**config.mk**
```make
export PLATFORM = asap7
export DESIGN_NAME = fifo_drain_ctrl
export DESIGN_NICKNAME = d
export VERILOG_FILES = /design/src/rtl/fifo_drain_ctrl.sv
export SDC_FILE = /design/constraint.sdc
export NUM_CORES = 1
export LEC_CHECK = 0
export BUFFER_PORTS_ARGS = -buffer_cell BUFx2_ASAP7_75t_R
export CELL_PAD_IN_SITES_DETAIL_PLACEMENT = 2
export CELL_PAD_IN_SITES_GLOBAL_PLACEMENT = 2
export CORE_MARGIN = 1
export CORE_UTILIZATION = 30
export CORNER = BC
export CTS_CLUSTER_SIZE = 28
export DETAILED_ROUTE_END_ITERATION = 10
export PLACE_DENSITY = 0.77
export SLEW_MARGIN = 20
export SYNTH_ARGS = -nofsm -noshare
export SYNTH_HDL_FRONTEND = slang
export SYNTH_SLANG_ARGS = --single-unit
```
**constraint.sdc**
```tcl
# times in ps, capacitances in fF
create_clock -name clk -period 170 [get_ports clk]
set_clock_uncertainty 20 [all_clocks]
set_input_delay 0 -clock clk [delete_from_list [all_inputs] [get_ports clk]]
set_output_delay 0 -clock clk [all_outputs]
set_load 2 [all_outputs]
```
**src/rtl/fifo_drain_ctrl.sv**
```systemverilog
// fifo_drain_ctrl: drains a burst from fifo_queue (fifo_deq/fifo_data/fifo_empty) onto a valid/ready port (m_valid/m_data/m_ready), with start/burst_len/abort control and busy/done/word_count status
module fifo_drain_ctrl #(
  parameter int DATA_WIDTH = 8,
  parameter int MAX_BURST = 16,
  parameter int CNT_W = $clog2(MAX_BURST + 1)
) (
  input  logic                  clk,
  input  logic                  reset,
  input  logic                  start,
  input  logic [CNT_W-1:0]      burst_len,
  input  logic                  abort,
  input  logic                  fifo_empty,
  input  logic [DATA_WIDTH-1:0] fifo_data,
  output logic                  fifo_deq,
  output logic                  m_valid,
  output logic [DATA_WIDTH-1:0] m_data,
  input  logic                  m_ready,
  output logic                  busy,
  output logic                  done,
  output logic [CNT_W-1:0]      word_count
);
  typedef enum logic [2:0] {IDLE, FETCH, CAPTURE, PRESENT, DONE} state_t;
  state_t state, state_nxt;
  logic [CNT_W-1:0] len, cnt_inc;
  logic accept, last;
  assign cnt_inc = word_count + CNT_W'(1);
  assign accept = state == PRESENT && m_ready && !abort;
  assign last = cnt_inc == len;
  always_ff @(posedge clk) begin
    if (reset) state <= IDLE;
    else state <= state_nxt;
  end
  always_comb begin
    state_nxt = state;
    case (state)
      IDLE:    state_nxt = start && burst_len != '0 ? FETCH : IDLE;
      FETCH:   state_nxt = abort ? IDLE : fifo_empty ? FETCH : CAPTURE;
      CAPTURE: state_nxt = abort ? IDLE : PRESENT;
      PRESENT: state_nxt = abort ? IDLE : accept ? (last ? DONE : FETCH) : PRESENT;
      default: state_nxt = IDLE;
    endcase
  end
  always_comb begin
    fifo_deq = state == FETCH && !fifo_empty && !reset;
    busy = state != IDLE;
  end
  always_ff @(posedge clk) begin
    if (reset) begin
      m_valid <= 1'b0;
      m_data <= '0;
      done <= 1'b0;
      word_count <= '0;
      len <= '0;
    end else begin
      done <= (state == IDLE && start && burst_len == '0) || (accept && last);
      if (state == IDLE && start) begin
        word_count <= '0;
        len <= burst_len > CNT_W'(MAX_BURST) ? CNT_W'(MAX_BURST) : burst_len;
      end
      if (state == CAPTURE && !abort) begin
        m_data <= fifo_data;
        m_valid <= 1'b1;
      end
      if (state == PRESENT && (m_ready || abort)) m_valid <= 1'b0;
      if (accept) word_count <= cnt_inc;
    end
  end
endmodule
```
* After elaboration in Yosys (flattened, before gate mapping) *
Index checks and enable logic that the tools add are counted.

storage, ports and cells
  register bits after elaboration = 23
  bits in latches = 0
  bits in writable memories = 0
  ROM bits = 0
  input bits = 19
  output and inout port bits = 17
  logic and storage cells = 44
  memories kept = 0

operators by class
  add/sub/neg operators = 1
  $mul = 0
  divide/modulo/power cells = 0
  magnitude comparators = 1
  eq/ne operators = 4
  shifts and indexed selects = 0
  multiplexer cells = 11
  bitwise gates (word level) = 0
  reductions and logical operators = 21

operators by type and width
  operator               number
  $mux W5                3
  $pmux W3 S4            1
  $logic_and A1 B1 Y1    10
  $mux W3                3
  $eq A3 B2 Y1 const B   2
  $mux W2                3
  $add A5 B1 Y5 const B  1
  $eq A5 B5 Y1           1
  $gt A5 B5 Y1 const B   1
  $logic_not A5 Y1       1
  $reduce_bool A5 Y1     1
  $eq A3 B1 Y1 const B   1
  $logic_not A1 Y1       3
  $logic_not A3 Y1       1
  $reduce_bool A3 Y1     1
  $logic_or A1 B1 Y1     2
  $reduce_bool A2 Y1     1
  $reduce_or A2 Y1       1
  $mux W1                1

* Longest topological paths before layout *
Gate-level depths: netlist (run 1).

  depth after elaboration = 6
  mapped depth = 7
  mapped depth without buffers = 5

* Worst setup path after synthesis (run 1) *
OpenSTA, ideal clock, no wires.

  kind = register to register
  start = register state[2]
  end = register m_data[0]
  setup time = 15.2 ps
  arrival time = 153.9 ps
  required time = 134.8 ps
  slack = -19.1 ps
  stages on the path, launching flop included = 8
  buffers on the path = 2
  clock period less this slack = 189.1 ps
  cell sequence = DFFHQNx1 > INVx2 > OR3x1 > OR2x2 > BUFx6f > BUFx12f > NAND2x1 > OA211x2

on the way
  cells in the longest elaborated chain, start to end = 2

RTL lines
  what                    RTL line  source
  start, declared         23        state_t state, state_nxt;
  start signal, assigned  31        else state <= state_nxt;
  $eq A3 B2 Y1            60        if (state == CAPTURE && !abort) begin
  $logic_and A1 B1 Y1     60
  end signal, assigned    61        m_data <= fifo_data;
  end, declared           16        output logic [DATA_WIDTH-1:0] m_data,

No other way between the ends.
A chain may end at the register's enable or synchronous reset.

* Worst setup path in the final report (run 1) *
  start = register word_count[0]
  end = register state[0]

on the way
  cells in the longest elaborated chain, start to end = 6

RTL lines
  what                    RTL line  source
  start, declared         20        output logic [CNT_W-1:0] word_count
  start signal, assigned  65        if (accept) word_count <= cnt_inc;
  $add A5 B1 Y5           26        assign cnt_inc = word_count + CNT_W'(1);
  $eq A5 B5 Y1            28        assign last = cnt_inc == len;
  $mux W3 (3 in a row)    39        PRESENT: state_nxt = abort ? IDLE : accept ? (last ? DONE : FETCH) : PRESENT;
  $pmux W3 S4             35        case (state)

No other way between the ends.

==> summary.md, run 1 <==
| Metric | Value |
|---|---|
| Gpl congestion | `0.532` |
| CTS Sinks | `23` |
| Place WS | `-14.7 ps` |
| Min Hold Slack | `3.38 ps` |
| Tcrit/Tclk final | `111%` |
| Distinct cell type count of the synthesized netlist | `27` |
| Startpoint class of the critical path | `register` |
| Max_slew headroom | `82.9%` |
| Vias per Instance | `5.62` |
| DR WL/cell | `2.10 µm` |
| Largest net degree at the start of global routing | `17` |
| Core area | `58.4 µm²` |
| Antenna viol nets, final | `0` |
| Share of cells above drive strength 1 | `71.0%` |
| Min Clock Period, post-route | `189 ps` |
| Clk buf depth | `2` |
| Static Leak | `23.0 nW` |
| Total power per unit cell area | `15000 nW/µm²` |
| Design area | `31.2 µm²` |
| Hold Crit Depth | `6` |
| RSZ-0062 raised after global routing | `yes` |
| Avg Cell Area, Syn | `0.128 µm²` |
| DRC | `0` |
| Crit Path Class | `register to register` |
| Total die area | `95.2 µm²` |
| Clock Pin Slew Worst Setup and Hold Paths | `32 ps` |
| Req. time, crit path | `181 ps` |
| Clk Latency, worst-skew pair | `38 ps` |
| Register area share after synthesis | `37.1%` |
| M3 wire length | `379 µm` |
| Critical Path AT | `200 ps` |
| Post-detail-place hpwl | `368 µm` |
| HP Class | `primary input to register` |
| Worst setup margin | `-18.6 ps` |
| Fin nets | `292` |
| Fillers | `433` |
| Mapped Area | `18.1 µm²` |
| CTS buffer count | `3` |
| Cell total after placement | `252` |
| DR vias | `1844` |
| Initial core utilization | `30.9%` |
| GR Util All Layers | `7.91%` |
| GRT Residual Overflow | `0` |
| First-pass DRT Iterations | `4` |
| Area Overhead vs Synth | `72.5%` |
| Peak supply drop | `5060 µV` |
| Initial DRC count | `13` |
| Main flop type after synthesis | `DFFHQNx1` |
| Synth warn | `1` |
| Vias in the first global route | `1939` |
| Fmax | `5.30 GHz` |
| Seq cells post-synth | `23` |
| Rows | `28` |
| CP Capture Type | `register` |
| First-pass GRT wire length | `963 µm` |
| Worst-Margin Slew | `54.8 ps` |
| Port bufs | `35` |
| Failing checks | `negative setup slack` |
| Fin cells | `328` |
| Hold Vio Cnt, Final | `0` |
| Synth Net Count | `160` |
| Synth Instances | `141` |
| CTS tree | `done` |
| DR WL M4 | `25 µm` |
| Placed Area | `24.0 µm²` |
| Root buf cell | `BUFx2` |
| H-tree depth | `1` |
| Wire length on M2 | `255 µm` |
| Post-Route WL | `690 µm` |
| ANT cells | `0` |
| MaxCap Viol Count | `0` |
| Synth async-reset ratio | `0%` |
| Worst r2r path cells | `5` |
| Status | `finished, violations left` |
| CP Max Fanout | `6` |
| Final Power | `0.000467 W` |
| Slew Limit Fails | `0` |
| Die height | `9.76 µm` |
| Ports | `36` |
| Final Setup Violations | `23` |
| Die width | `9.76 µm` |
## synthesized netlist by cell type, types with 4 or more instances
cell type  number  area, µm²
OA211x2        10       1.17
NOR2x1          8      0.700
NAND2x1        14       1.22
AND2x2          4      0.350
OR3x1           4      0.350
OR2x2           4      0.350
OA21x2          9      0.919
AO21x1          5      0.437
INVx1          22      0.962
XNOR2x2         7       1.12
DFFHQNx1       23       6.71
AND3x1          9      0.787
## final timing paths
kind,from,to,slack [ps]
worst max-delay path,word_count[0]$_SDFFE_PP0P_,state[0]$_SDFF_PP0_,-19
worst min register to register,m_valid$_SDFFE_PP0P_,m_valid$_SDFFE_PP0P_,34
worst max register to register,word_count[0]$_SDFFE_PP0P_,state[0]$_SDFF_PP0_,-19
worst min-delay path,burst_len[1],len[1]$_SDFFE_PP0P_,3
## layout by cell type (no fill, tap or decap), types with 2 or more instances in the layout
| cell | n |
|---|---|
| OA211x2 | 10 |
| OR5x1 | 2 |
| AOI21x1 | 3 |
| OA21x2 | 9 |
| NOR2x1 | 6 |
| NAND2x1 | 8 |
| AND3x4 | 3 |
| OR3x1 | 3 |
| NAND2x2 | 6 |
| BUFx2 | 100 |
| INVx1 | 19 |
| BUFx3 | 26 |
| AND2x4 | 2 |
| DFFHQNx2 | 5 |
| BUFx6f | 7 |
| DFFHQNx1 | 18 |
| AND2x2 | 2 |
| OR2x2 | 4 |
| AO21x1 | 5 |
| INVx2 | 3 |
| NOR2x2 | 2 |
| XNOR2x2 | 7 |
| AND3x1 | 8 |
| XNOR2x1 | 2 |
## cells by family (layout without fill, tap and decap cells)
kind of cell	Yosys count	in the layout	share of synthesized area, %
XOR/XNOR	10	10	9.04
buffers and inverters	28	158	9.52
flip-flops	23	23	37.1
AND/OR/NAND/NOR	50	51	26.0
AO/OA/AOI/OAI	30	30	18.3
## flip-flops by register name (all words and copies together) (netlist names)
| name | cells |
|---|---|
| done | 1 |
| len | 5 |
| m_valid | 1 |
| m_data | 8 |
| state | 3 |
| word_count | 5 |
## layer usage
layer | GRT usage, % | up-vias
M3 | 18.0 | 72
M6 | 0 | 0
M4 | 1.10 | 32
M2 | 15.5 | 1012
M7 | 0 | -
M1 | - | 726
M5 | 3.30 | 2
## timing repair
action,4_1_cts,5_1_grt
gates cloned,0,1
setup buffers,4,3
pin swaps,10,11
resized for setup,17,12
hold endpoints to repair,23,1
hold buffers,63,1
setup endpoints to repair,18,23
## power by group
part | leakage [nW] | switching (W) | internal, W
Clock | 0.359 | 0.0000688 | 0.0000642
Sequential | 4.00 | 0.00000557 | 0.000211
Combinational | 18.7 | 0.0000472 | 0.0000706
## critical path, stage by stage (launching register included)
cell	delay [ps]
DFFHQNx2	55
OR4x1	37
XNOR2x1	20
AND3x4	23
AOI21x1	9
OA21x2	17
## area by class of cell
type                       instances  area (µm²)  area share, %
multi-input combinational         91        10.7           34.4
clock buffer                       4       0.452           1.45
tap                               56        1.63           5.24
sequential                        23        6.78           21.8
timing repair buffer             131        10.5           33.6
inverter                          23        1.08           3.46
## per-stage QoR
stage	setup TNS [ps]	util, %
3_3_place_gp	-95.1	41.2
6_report	-195	53.4
2_1_floorplan	-97.5	-
4_1_cts	-71.8	51.6
5_1_grt	-292	53.4
3_5_place_dp	-140	41.2
Power figures use the tool's default switching activity.
==> run 2, diff against run 1 <==
--- a/config.mk
+++ b/config.mk
@@ -8,7 +8,7 @@
 export BUFFER_PORTS_ARGS = -buffer_cell BUFx2_ASAP7_75t_R
 export CELL_PAD_IN_SITES_DETAIL_PLACEMENT = 2
 export CELL_PAD_IN_SITES_GLOBAL_PLACEMENT = 2
-export CORE_MARGIN = 1
+export CORE_MARGIN = 0.75
 export CORE_UTILIZATION = 30
 export CORNER = BC
 export CTS_CLUSTER_SIZE = 28
==> summary.md, run 2 (same netlist as run 1, synthesis figures left out) <==
| Metric | Value |
|---|---|
| Worst r2r path cells | `4 (-1)` |
| Critical Path AT | `194 ps (-5 ps)` |
| Worst-Margin Slew | `35.6 ps (-19.2 ps)` |
| ANT cells | `0 (unchanged)` |
| CTS Sinks | `23 (unchanged)` |
| Root buf cell | `BUFx2` |
| Peak supply drop | `3890 µV (-23%)` |
| GRT Residual Overflow | `0 (unchanged)` |
| M2 GRT Util | `16.5% (+1.0 points)` |
| Clk buf depth | `2 (unchanged)` |
| Gpl congestion | `0.520 (-2.3%)` |
| First-pass GRT wire length | `939 µm (-2.5%)` |
| Hold Vio Cnt, Final | `0 (unchanged)` |
| DRC | `0 (unchanged)` |
| First-pass DRT Iterations | `2 (-2)` |
| Max_slew headroom | `88.9% (+6.0 points)` |
| Crit-path slowest cell | `DFFHQNx2` |
| Total die area | `85.7 µm² (-10%)` |
| CP Capture Type | `register` |
| Area Overhead vs Synth | `69.5%` |
| Core area | `58.4 µm² (unchanged)` |
| Fin nets | `289 (-1.0%)` |
| Initial DRC count | `8 (-5)` |
| GR Util All Layers | `8.66% (+0.75 points)` |
| Post-Route WL | `686 µm (-0.58%)` |
| Port bufs | `35 (unchanged)` |
| Min-delay src | `burst_len[4]` |
| Status | `finished, violations left` |
| Place WS | `-17.5 ps (-2.81 ps)` |
| Min Clock Period, post-route | `187 ps (-1.58 ps)` |
| CP endpoint | `word_count[4]$_SDFFE_PP0P_` |
| Initial core utilization | `30.9% (unchanged)` |
| M4 Track Usage GR | `1.18% (+0.085 points)` |
| H-tree depth | `1 (unchanged)` |
| Crit Path Class | `register to register` |
| RR Endpoint | `word_count[4]$_SDFFE_PP0P_` |
| Setup TNS Final | `-191 ps (+4.29 ps)` |
| MaxCap Viol Count | `0 (unchanged)` |
| R2r startpoint | `state[1]$_SDFF_PP0_` |
| GR peak layer | `M3` |
| Clk Latency, worst-skew pair | `39 ps (about the same)` |
| Largest net degree at the start of global routing | `17 (unchanged)` |
| DR vias | `1868 (+1.3%)` |
| Vias per Instance | `5.75 (+2.2%)` |
| Slack of the worst reg-to-reg path | `-17 ps (+2 ps)` |
| Post-detail-place hpwl | `352 µm (-4.3%)` |
| CTS tree | `done` |
| Slew Limit Fails | `0 (unchanged)` |
| Rows | `28 (unchanged)` |
| Clock Pin Slew Worst Setup and Hold Paths | `35 ps (+3 ps)` |
| Critical Path, Cell by Cell | `OR5x1 -> OR2x2 -> OR3x1 -> AOI21x1` |
| CTS buffer count | `3 (unchanged)` |
| Largest register by flop count | `m_data` |
| Share of cells above drive strength 1 | `69.5% (-1.4 points)` |
| HP Class | `primary input to register` |
| Final Setup Violations | `21 (-8.7%)` |
| Most frequent cells in the layout | `100 x BUFx2, 29 x BUFx3, 20 x INVx1` |
| CP peak stage delay | `56 ps (about the same)` |
| Core Util, Final | `52.4% (-0.92 points)` |
| RSZ-0062 raised after global routing | `yes` |
| Vias in the first global route | `1934 (-0.26%)` |
| Req. time, crit path | `177 ps (-4 ps)` |
| Antenna viol nets, final | `0 (unchanged)` |
| Startpoint class of the critical path | `register` |
| Total power per unit cell area | `15100 nW/µm² (+0.79%)` |
| Largest registers | `m_data (8), len (5), word_count (5)` |
| Tcrit/Tclk final | `110% (-0.93 points)` |
| Hold Crit Depth | `5 (-1)` |
| Worst setup margin | `-17.0 ps (+1.58 ps)` |
| Commonest non-fill, non-tap cell in the layout | `BUFx2` |
| Ports | `36 (unchanged)` |
| DR WL/cell | `2.11 µm (+0.34%)` |
| Min Hold Slack | `2.67 ps (-0.706 ps)` |
| Setup crit start | `state[1]$_SDFF_PP0_` |
| Max FFs per register | `8 (unchanged)` |
| Static Leak | `22.9 nW (-0.50%)` |
| Routing usage on M3 | `20.5% (+2.6 points)` |
| CP Max Fanout | `5 (-1)` |
| Failing checks | `negative setup slack` |
| Die width | `9.26 µm (-5.1%)` |
| Fmax | `5.35 GHz (+0.85%)` |
| Die height | `9.26 µm (-5.1%)` |
[run 2: how the worst min path moves through the flow]
stage / end / slack (ps)
3_5_place_dp: word_count[4]$_SDFFE_PP0P_ / -3
5_1_grt: len[4]$_SDFFE_PP0P_ / 2
4_1_cts: state[2]$_SDFF_PP0_ / 0.1
3_3_place_gp: word_count[4]$_SDFFE_PP0P_ / -4
6_report: len[4]$_SDFFE_PP0P_ / 3
2_1_floorplan: state[1]$_SDFF_PP0_ / -10
[run 2: per-stage QoR]
step	instance area (µm²)	cells	total power, W
after global placement	24.0	252	0.000293
after global routing	30.6	325	0.000472
final	30.6	325	0.000463
after floorplan	18.3	141	0.000267
after CTS	29.2	320	0.000452
after detailed placement	24.0	252	0.000295
[run 2: per-layer routing]
layer | up-vias | wire length [µm]
M1 | 720 | -
M2 | 1033 | 249
M3 | 80 | 385
M4 | 33 | 27
M5 | 2 | 24
M6 | 0 | 0
M7 | - | 0
[run 2: cell type report]
cell class              count  area (µm²)
clock buffers               4       0.452
fillers                   441        27.8
flip-flops and latches     23        6.78
multi-input cells          90        10.3
inverters                  23        1.05
well taps                  56        1.63
repair buffers            129        10.4
[run 2: critical path, delay by kind of cell (launching register included)]
kind / cells / cell delay, ps
and+or+nand+nor: 3 / 89
DFF: 1 / 56
AOI/OAI and AO/OA: 1 / 8
[run 2: timing repair]
item,CTS,global route
resized for setup,4,17
endpoints found under the setup margin,18,21
pin swaps,2,11
setup buffers,2,4
hold endpoints to repair,23,1
hold buffers,62,1
[run 2: power breakdown]
part           internal [W]  switching (W)  total, W
clock network     0.0000642      0.0000715  0.000136
logic             0.0000656      0.0000447  0.000110
registers          0.000211     0.00000576  0.000216
total              0.000340       0.000122  0.000463
==> run 3, diff against run 2 <==
--- a/config.mk
+++ b/config.mk
@@ -13,6 +13,7 @@
 export CORNER = BC
 export CTS_CLUSTER_SIZE = 28
 export DETAILED_ROUTE_END_ITERATION = 10
+export MAX_ROUTING_LAYER = M5
 export PLACE_DENSITY = 0.77
 export SLEW_MARGIN = 20
 export SYNTH_ARGS = -nofsm -noshare
==> summary.md, run 3 (same netlist as run 1, synthesis figures left out) <==
| Metric | Value |
|---|---|
| Status | `finished, violations left` |
| Failing checks | `negative hold slack, negative setup slack` |
| Root buf cell | `BUFx2` |
| Clock Pin Slew Worst Setup and Hold Paths | `34 ps (about the same)` |
| CP Max Fanout | `4 (-1)` |
| Initial core utilization | `30.9% (unchanged)` |
| Share of cells above drive strength 1 | `69.4% (-0.083 points)` |
| Final Setup Violations | `21 (unchanged)` |
| Total power per unit cell area | `15400 nW/µm² (+1.7%)` |
| DR WL/cell | `1.89 µm (-11%)` |
| GRT Residual Overflow | `0 (unchanged)` |
| Placed Area | `24.0 µm² (unchanged)` |
| Slew Limit Fails | `0 (unchanged)` |
| CP peak stage delay | `54 ps (-2 ps)` |
| Most frequent cells in the layout | `99 x BUFx2, 24 x BUFx3, 19 x INVx1` |
| Die height | `9.26 µm (unchanged)` |
| CTS buffer count | `3 (unchanged)` |
| Crit Path Class | `register to register` |
| RSZ-0062 raised after global routing | `yes` |
| Worst setup margin | `-14.9 ps (+2.06 ps)` |
| Fmax | `5.41 GHz (+1.1%)` |
| Vias per Instance | `5.59 (-2.8%)` |
| Area Overhead vs Synth | `67.3%` |
| Min Hold Slack | `-0.245 ps (-2.92 ps)` |
| CTS tree | `done` |
| DR vias | `1794 (-4.0%)` |
| DRC | `0 (unchanged)` |
| GR Util All Layers | `10.9% (+2.2 points)` |
| Total die area | `85.7 µm² (unchanged)` |
| Max FFs per register | `8 (unchanged)` |
| Largest register by flop count | `m_data` |
| Critical Path, Cell by Cell | `INVx2 -> OR5x1 -> OR2x2 -> OR3x1 -> AOI21x1` |
| Design area | `30.2 µm² (-1.3%)` |
| Req. time, crit path | `177 ps (about the same)` |
| Gpl congestion | `0.582 (+12%)` |
| DR WL M4 | `17 µm (-37%)` |
| Crit-path slowest cell | `DFFHQNx2` |
| H-tree depth | `1 (unchanged)` |
| Vias in the first global route | `1886 (-2.5%)` |
| Rows | `28 (unchanged)` |
| Static Leak | `21.5 nW (-6.2%)` |
| MaxCap Viol Count | `0 (unchanged)` |
| CP Capture Type | `register` |
| Hold Vio Cnt, Final | `1 (+1)` |
| Clk Latency, worst-skew pair | `39 ps (about the same)` |
| Die width | `9.26 µm (unchanged)` |
| Largest registers | `m_data (8), len (5), word_count (5)` |
| Antenna viol nets, final | `0 (unchanged)` |
| HP Class | `primary input to register` |
| ANT cells | `0 (unchanged)` |
| Startpoint class of the critical path | `register` |
| Post-detail-place hpwl | `350 µm (-0.51%)` |
| Uppermost layer routed | `M5` |
| Core area | `58.4 µm² (unchanged)` |
| Tcrit/Tclk final | `109% (-1.2 points)` |
| Peak supply drop | `4000 µV (+2.6%)` |
| Largest net degree at the start of global routing | `17 (unchanged)` |
| Clk buf depth | `2 (unchanged)` |
| Critical Path AT | `192 ps (-2 ps)` |
| Initial DRC count | `18 (+10)` |
| Cell total after placement | `252 (unchanged)` |
| Post-Route WL | `606 µm (-12%)` |
| Ports | `36 (unchanged)` |
| Wire length on M2 | `223 µm (-10%)` |
| Fin nets | `285 (-1.4%)` |
| First-pass GRT wire length | `903 µm (-3.8%)` |
| Fin cells | `321 (-1.2%)` |
| Min Clock Period, post-route | `185 ps (-2.06 ps)` |
| Worst-Margin Slew | `37.0 ps (+1.43 ps)` |
| Commonest non-fill, non-tap cell in the layout | `BUFx2` |
| Port bufs | `35 (unchanged)` |
| CTS Sinks | `23 (unchanged)` |
| First-pass DRT Iterations | `4 (+2)` |
| M3 wire length | `336 µm (-13%)` |
| Max_slew headroom | `88.4% (-0.45 points)` |
==> run 3: changes by cell type in the layout (fill, tap and decap cells not counted), sizes merged <==
cell and change:
BUF -5, OR2 +1
==> run 3: cell type report <==
cell class              instances  area, µm²
fillers                       429       28.2
clock buffers                   4      0.452
well taps                      56       1.63
multi-input cells              91       10.6
repair buffers                124       9.68
inverters                      23       1.06
flip-flops and latches         23       6.78
==> run 3: path summary, 6_finish.rpt <==
check / start / to / slack, ps / cells after the start
setup / recovery: state[2]$_SDFF_PP0_ / word_count[4]$_SDFFE_PP0P_ / -15 / 5
setup reg to reg: state[2]$_SDFF_PP0_ / word_count[4]$_SDFFE_PP0P_ / -15 / 5
hold reg to reg: m_valid$_SDFFE_PP0P_ / m_valid$_SDFFE_PP0P_ / 35 / 2
hold / removal: burst_len[4] / len[4]$_SDFFE_PP0P_ / -0.2 / 5
==> run 3: layer usage <==
layer  up-vias  global-route usage [%]
M1         712                       -
M2         983                    15.7
M3          62                    19.3
M4          37                    1.42
M5           0                    3.81
M6           0                       -
M7           -                       -
==> run 3: metrics by stage <==
step	worst slack, ps	setup TNS [ps]	hold WS [ps]	total power, W	utilization, %
floorplan	-15.7	-97.5	-10.1	0.000267	-
global placement	-13.9	-84.9	-3.93	0.000293	41.1
detailed placement	-18.0	-120	-2.87	0.000295	41.1
CTS	-12.5	-57.6	0.228	0.000454	50.3
global route	-18.1	-193	-0.153	0.000477	51.8
finish	-14.9	-136	-0.245	0.000464	51.8
==> run 3: repair_timing <==
| action | 4_1_cts | 5_1_grt |
|---|---|---|
| gates cloned | 0 | 1 |
| hold buffers | 62 | 1 |
| setup endpoints to repair | 18 | 21 |
| hold endpoints to repair | 23 | 1 |
| resized for setup | 11 | 11 |
| pin swaps | 8 | 6 |
| setup buffers | 0 | 1 |
==> run 3: worst max-delay path, delay by kind of cell, from the launching register on <==
family	cells	cell delay (ps)
compound gates	1	9
buf+inv	1	8
flops	1	54
simple gates	3	81
==> run 3: where the power goes <==
group	switching (W)	internal, W
Clock	0.0000713	0.0000642
Sequential	0.00000568	0.000211
Combinational	0.0000445	0.0000682
